## src/rtl/adder_subtractor.sv

```systemverilog
// adder_subtractor: registered 4-bit ripple-carry adder/subtractor.
//
// Operands are bit-split on individual ports. With ctrl=0 the result is A+B, and with
// ctrl=1 it is A-B. Subtraction inverts B and injects a carry-in of 1, which gives the
// two's complement. The result, carry and flags are captured on every clock edge where
// in_valid is high, and are held on all other edges. out_valid pulses for one cycle per
// captured result.
//
// Optional feature: define ADDER_SUBTRACTOR_FLAGS_EN to add the v (signed overflow) and
// z (zero) outputs. The default build has no flag ports.
//
// Ports:
//   clk        rising-edge clock
//   rst_n      asynchronous active-low reset; release is expected synchronous to clk
//   a0..a3     operand A, a0 = LSB
//   b0..b3     operand B, b0 = LSB
//   ctrl       0 = add, 1 = subtract; sampled together with the operands
//   in_valid   capture operands on this edge
//   s0..s3     registered result, s0 = LSB
//   c          registered carry-out (subtract: 1 = no borrow)
//   out_valid  one-cycle strobe marking a new result
//   v, z       registered overflow / zero flags (ADDER_SUBTRACTOR_FLAGS_EN only)
module adder_subtractor (
  input  logic clk,
  input  logic rst_n,
  input  logic a0,
  input  logic a1,
  input  logic a2,
  input  logic a3,
  input  logic b0,
  input  logic b1,
  input  logic b2,
  input  logic b3,
  input  logic ctrl,
  input  logic in_valid,
  output logic s0,
  output logic s1,
  output logic s2,
  output logic s3,
  output logic c,
  output logic out_valid
`ifdef ADDER_SUBTRACTOR_FLAGS_EN
  ,
  output logic v,
  output logic z
`endif
);

  logic [3:0] w_a;
  logic [3:0] w_b;
  logic [3:0] w_bx;
  logic [3:0] w_sum;
  logic [4:0] w_carry;

  logic [3:0] r_sum;
  logic       r_c;
  logic       r_valid;

  assign w_a  = {a3, a2, a1, a0};
  assign w_b  = {b3, b2, b1, b0};
  assign w_bx = w_b ^ {4{ctrl}};

  // Ripple chain. In subtract mode, ctrl supplies the +1 of the two's complement.
  always_comb begin
    w_carry    = '0;
    w_sum      = '0;
    w_carry[0] = ctrl;
    for (int i = 0; i < 4; i++) begin
      w_sum[i]       = w_a[i] ^ w_bx[i] ^ w_carry[i];
      w_carry[i + 1] = (w_a[i] & w_bx[i]) | (w_carry[i] & (w_a[i] ^ w_bx[i]));
    end
  end

  always_ff @(posedge clk or negedge rst_n) begin
    if (!rst_n) begin
      r_sum   <= '0;
      r_c     <= 1'b0;
      r_valid <= 1'b0;
    end else begin
      r_valid <= in_valid;
      if (in_valid) begin
        r_sum <= w_sum;
        r_c   <= w_carry[4];
      end
    end
  end

`ifdef ADDER_SUBTRACTOR_FLAGS_EN
  logic r_v;
  logic r_z;

  always_ff @(posedge clk or negedge rst_n) begin
    if (!rst_n) begin
      r_v <= 1'b0;
      r_z <= 1'b0;
    end else if (in_valid) begin
      // Signed overflow: the carry into the MSB stage disagrees with the carry out of it.
      r_v <= w_carry[3] ^ w_carry[4];
      r_z <= (w_sum == 4'b0000);
    end
  end

  assign v = r_v;
  assign z = r_z;
`endif

  assign s0        = r_sum[0];
  assign s1        = r_sum[1];
  assign s2        = r_sum[2];
  assign s3        = r_sum[3];
  assign c         = r_c;
  assign out_valid = r_valid;

endmodule

```

## config.mk

```make
export PLATFORM = ihp-sg13g2
export DESIGN_NAME = adder_subtractor
export DESIGN_NICKNAME = d
export VERILOG_FILES = /design/src/rtl/adder_subtractor.sv
export SDC_FILE = /design/constraint.sdc
export NUM_CORES = 1
export LEC_CHECK = 0
export ABC_AREA = 1
export BUFFER_PORTS_ARGS = -buffer_cell sg13g2_buf_2
export CAP_MARGIN = 10
export CELL_PAD_IN_SITES_DETAIL_PLACEMENT = 1
export CELL_PAD_IN_SITES_GLOBAL_PLACEMENT = 2
export CORE_AREA = 25 25 88 91
export DETAILED_ROUTE_END_ITERATION = 10
export DIE_AREA = 0 0 113 116
export GPL_ROUTABILITY_DRIVEN = 1
export PLACE_DENSITY = 0.65
export SYNTH_ARGS = -nofsm -noshare
export SYNTH_HDL_FRONTEND = slang
export SYNTH_SLANG_ARGS = --single-unit
```

## constraint.sdc

```tcl
create_clock -name clk -period 0.8 [get_ports clk]
set_input_delay 0.04 -clock clk [delete_from_list [all_inputs] [get_ports clk]]
set_output_delay 0.04 -clock clk [all_outputs]
set_load 0.02 [all_outputs]
```

==> out/results.tsv, run 1 <==
metric	value	unit
status	finished clean	
grt.overflow.total	0	
grt_pass1_wl	2300	µm
cts.sinks	6	
synth_area_leader_cell	dfrbpq_1	
post_cts_resized	0	
synth_cells	45	
cts_buffers	3	
cts_tree	built	
dp_slack	-0.0191	ns
worst_setup_path_end_kind	flip-flop	
dieArea	13100	µm²
whs	0.0303	ns
path_max_fanout	4	
coreArea	4010	µm²
grt_pass1_vias	394	
synthTopCellsByCount	inv_1, nor2_1, dfrbpq_1, nand2_1, xnor2_1	
clock.fmax	1510	MHz
finalCritPeriodShare	82.5	%
ys_seq_area_share	44.9	%
drv_fanout	0	
diodes	0	
start_util	16.3	%
power_density	929	nW/µm²
track_usage	1.72	%
n_tap_cell	0	
worst_slack	0.140	ns
antenna_found_initial	0	
fin_cells	67	
tns	0	ns
cp.arrival	0.69	ns
netlist.area_leader.share	44.9	%
die_w	113	µm
worst_pin_slew	0.148	ns
rr_worst_depth	2	
dr.pass1.iters	2	
ant_nets	0	
root_buffer	buf_2	
cts_max_level	1	
maxSlewViolCount	0	
cp.required	0.83	ns
syn_to_final_growth	29.9	%
fin_nets	81	
io_pins	18	
irDropWorstVdd	1180	µV
rsz0062_at_grt	false	
hold_buffers	0	
viasPerCell	4.85	
min_period	0.660	ns
setup_violations	0	
finalHoldViolations	0	
crit_type	in -> reg	
hp-class	in -> reg	
cap_violations	0	
synth_area_leaders	dfrbpq_1, xnor2_1, nor2_1, nand2_1, inv_1	
die_h	116	µm
wire_per_inst	22.3	µm
drt_iter0_markers	10	
skew	0	ns
dpl.cell_count	64	
drc	0	
synth_warnings	1	
syn-cell-area	655	µm²
syn_nets	57	
cellLeakagePower	192	nW
cp-start-kind	input pin	
rows	17	
placed_area	824	µm²
wl_metal3	826	µm
slew_headroom	94.1	%
grt_max_degree	8	
routed_wl	1490	µm
stdcell_area	851	µm²
clock_latency	0.14	ns
synth.avg_cell_area	14.6	µm²
p_total	0.790	mW
vias	325	
wl_metal2	666	µm
post-route-util	21.2	%
layout-drive-gt1-share	34.3	%
post-cts-setup-buffers	0	
synthDistinctLibCells	14	
min_delay_path_depth	1	
ys_ff_latch	6	
clk_pin_slew	0.04	ns
clk_path_buf_depth	2	
place_congestion	0.513	
metal4_length	0	µm
ys.flop_type	dfrbpq_1	
io_buffers	17	
==> area by class of cell <==
class / count / area [µm²]
Multi-Input combinational cell: 32 / 323
Clock buffer: 3 / 27.2
Sequential cell: 6 / 294
Inverter: 7 / 38.1
Fill cell: 325 / 3160
Timing Repair Buffer: 19 / 169
==> critical path, stage by stage <==
cell     delay, ns
buf_2         0.08
xnor2_1       0.11
xor2_1        0.19
nor2_1        0.08
nor2b_2       0.05
nand2_1       0.05
nand3_1       0.04
nand2_1       0.04
==> state kept, by name, summed over array words and instances, names as in the netlist <==
register	count
c	1
r_sum	4
out_valid	1
==> routing by layer <==
layer   global-route usage [%]  share of wire (%)
Metal3                    3.39                 55
Metal4                       0                  0
Metal5                       0                  0
Metal2                    3.48                 45
==> cells by family (layout without fill, tap and decap cells) <==
family | Yosys count | count (layout) | share of synthesized area [%]
flip-flops | 6 | 6 | 44.9
XOR/XNOR | 7 | 7 | 15.5
buffers and inverters | 7 | 29 | 5.82
AO/OA/AOI/OAI | 7 | 7 | 11.9
AND/OR/NAND/NOR | 18 | 18 | 21.9
==> layout by cell type, fill, tap and decap left out, types with 2 or more instances in the layout <==
master / netlist / final
a21oi_1: 2 / 2
a21oi_2: 2 / 2
a22oi_1: 2 / 2
buf_1: 0 / 2
buf_2: 0 / 20
dfrbpq_1: 6 / 6
inv_1: 7 / 7
nand2_1: 6 / 6
nor2_1: 7 / 7
nor2b_1: 2 / 2
xnor2_1: 6 / 6
==> final timing paths <==
path	from	slack, ns	end
worst max-delay path	ctrl	0.14	r_sum[3]
worst min-delay path	in_valid	0.03	out_valid
worst max register to register	r_sum[0]	0.38	r_sum[0]
worst min register to register	r_sum[3]	0.30	r_sum[3]
max in group asynchronous	rst_n	0.65	c
min in group asynchronous	rst_n	0.13	out_valid
==> power breakdown <==
| part | switching (mW) | internal, mW | total [mW] |
|---|---|---|---|
| registers | 0.0141 | 0.453 | 0.467 |
| clock network | 0.0613 | 0.0734 | 0.135 |
| logic | 0.104 | 0.0846 | 0.189 |
No activity file was read; power rests on OpenSTA's default activity.
==> run 2: changes to the inputs <==
--- a/config.mk
+++ b/config.mk
@@ -14,7 +14,7 @@
 export DETAILED_ROUTE_END_ITERATION = 10
 export DIE_AREA = 0 0 113 116
 export GPL_ROUTABILITY_DRIVEN = 1
-export PLACE_DENSITY = 0.65
+export PLACE_DENSITY = 0.63
 export SYNTH_ARGS = -nofsm -noshare
 export SYNTH_HDL_FRONTEND = slang
 export SYNTH_SLANG_ARGS = --single-unit
==> run 2 against run 1 <==
  * Clock power barely moved
  * Die area is the same
  * Setup slack better by 0.0073 ns
  * Sequential cell count stayed put
  * Critical path depth is 1 lower
  * Clock-buffer cell count did not move
  * Final area increased by 0.85%
  * Register-to-register slack about the same
  * Maximum frequency grew 1.1%
  * Largest cell class unchanged
  * Largest power group unchanged
==> out/results.tsv, run 2 (synthesis results as in run 1) <==
metric	value	unit
clk_pin_slew	0.04	ns
post_cts_resized	0	
diodes	0	
slew_headroom	94.4	%
antenna_found_initial	0	
finalCritPeriodShare	81.6	%
post-cts-setup-buffers	0	
dp_slack	-0.0160	ns
drc	0	
cp-start-kind	input pin	
setup_violations	0	
reg2reg_to	c	
slowest_delay	0.18	ns
vias	328	
power_density	922	nW/µm²
crit_slowest_cell	xor2_1	
worstSetupEndpoint	r_sum[3]	
wire_per_inst	20.5	µm
dieArea	13100	µm²
viasPerCell	4.82	
clock_latency	0.14	ns
rsz0062_at_grt	false	
grt_pass1_wl	2120	µm
min_period	0.653	ns
n_tap_cell	0	
skew	0	ns
regMostFlops	r_sum	
mostFrequentLayoutCell	buf_2	
r2r-start	c	
maxSlewViolCount	0	
cts_tree	built	
cp.required	0.83	ns
finalHoldViolations	0	
cap_violations	0	
cp_common_cell	nand2_1	
cp.arrival	0.68	ns
die_w	113	µm
wl_metal3	810	µm
hold_buffers	0	
cp.depth	7	
rows	17	
worst_setup_path_end_kind	flip-flop	
status	finished clean	
io_buffers	17	
routed_wl	1390	µm
metal4_length	4	µm
coreArea	4010	µm²
root_buffer	buf_2	
crit_type	in -> reg	
die_h	116	µm
clock.fmax	1530	MHz
dpl.cell_count	65	
path_max_fanout	4	
layout-drive-gt1-share	33.8	%
cts_buffers	3	
fin_nets	82	
final_cell_mix	buf_2, inv_1, nor2_1	
cp_top_family	XOR/XNOR gates	
worst_pin_slew	0.139	ns
crit_chain	buf_2 > xnor2_1 > xor2_1 > o21ai_1 > nand2_1 > nand3_1 > nand2_1	
cp-startpoint	ctrl	
cts.sinks	6	
grt_pass1_vias	364	
dr.pass1.iters	4	
ant_nets	0	
cts_max_level	1	
grt_max_degree	8	
fin_cells	68	
wl_metal2	576	µm
hp-class	in -> reg	
track_usage	1.57	%
drt_iter0_markers	23	
drv_fanout	0	
grt.overflow.total	0	
io_pins	18	
syn_to_final_growth	31.0	%
largest_reg_flops	4	
cellLeakagePower	192	nW
r2r_slack	0.38	ns
place_congestion	0.511	
clk_path_buf_depth	2	
rr_worst_depth	2	
whs	0.0322	ns
irDropWorstVdd	1490	µV
critPathBufInv	1	
worst_slack	0.147	ns
start_util	16.3	%
==> run 2: cell count changes in the layout (fill, tap and decap cells not counted), sizes merged <==
cell  delta
buf      +1
==> run 2: through the flow <==
step / util, % / setup TNS, ns / area, µm² / power [mW]
2_1_floorplan: - / 0 / 655 / 0.580
3_3_place_gp: 20.7 / -0.00143 / 831 / 0.662
3_5_place_dp: 20.7 / -0.0160 / 831 / 0.663
4_1_cts: 21.4 / 0 / 858 / 0.803
5_1_grt: 21.4 / 0 / 858 / 0.841
6_report: 21.4 / 0 / 858 / 0.791
==> run 2: power breakdown <==
part | switching, mW | total [mW] | internal [mW]
clock network | 0.0647 | 0.138 | 0.0735
registers | 0.0123 | 0.465 | 0.453
logic | 0.103 | 0.188 | 0.0854
total | 0.180 | 0.791 | 0.612
==> run 2: layout make-up <==
| class | count | area (µm²) |
|---|---|---|
| Multi-Input combinational cell | 32 | 323 |
| Sequential cell | 6 | 294 |
| Timing Repair Buffer | 20 | 176 |
| Inverter | 7 | 38.1 |
| Clock buffer | 3 | 27.2 |
| Fill cell | 320 | 3150 |
==> run 2: routing by layer <==
metal	global-route usage, %	part of all wire (%)	up-vias
Metal5	0	0	-
Metal4	0	0.29	0
Metal3	3.19	58	2
Metal2	3.02	41	136
Metal1	-	-	190
==> run 2: worst min path at each step <==
stage,startpoint,endpoint,slack (ns),depth (start not counted)
global route,in_valid,out_valid,0.03,1
global placement,in_valid,out_valid,0.18,1
finish,in_valid,out_valid,0.03,1
detailed placement,in_valid,out_valid,0.18,1
CTS,in_valid,out_valid,0.03,1
floorplan,in_valid,out_valid,0.07,0
==> run 2: worst reg2reg max path: stages, from the launching register on <==
cell,delay (ns)
dfrbpq_1,0.18
inv_1,0.04
a22oi_1,0.07
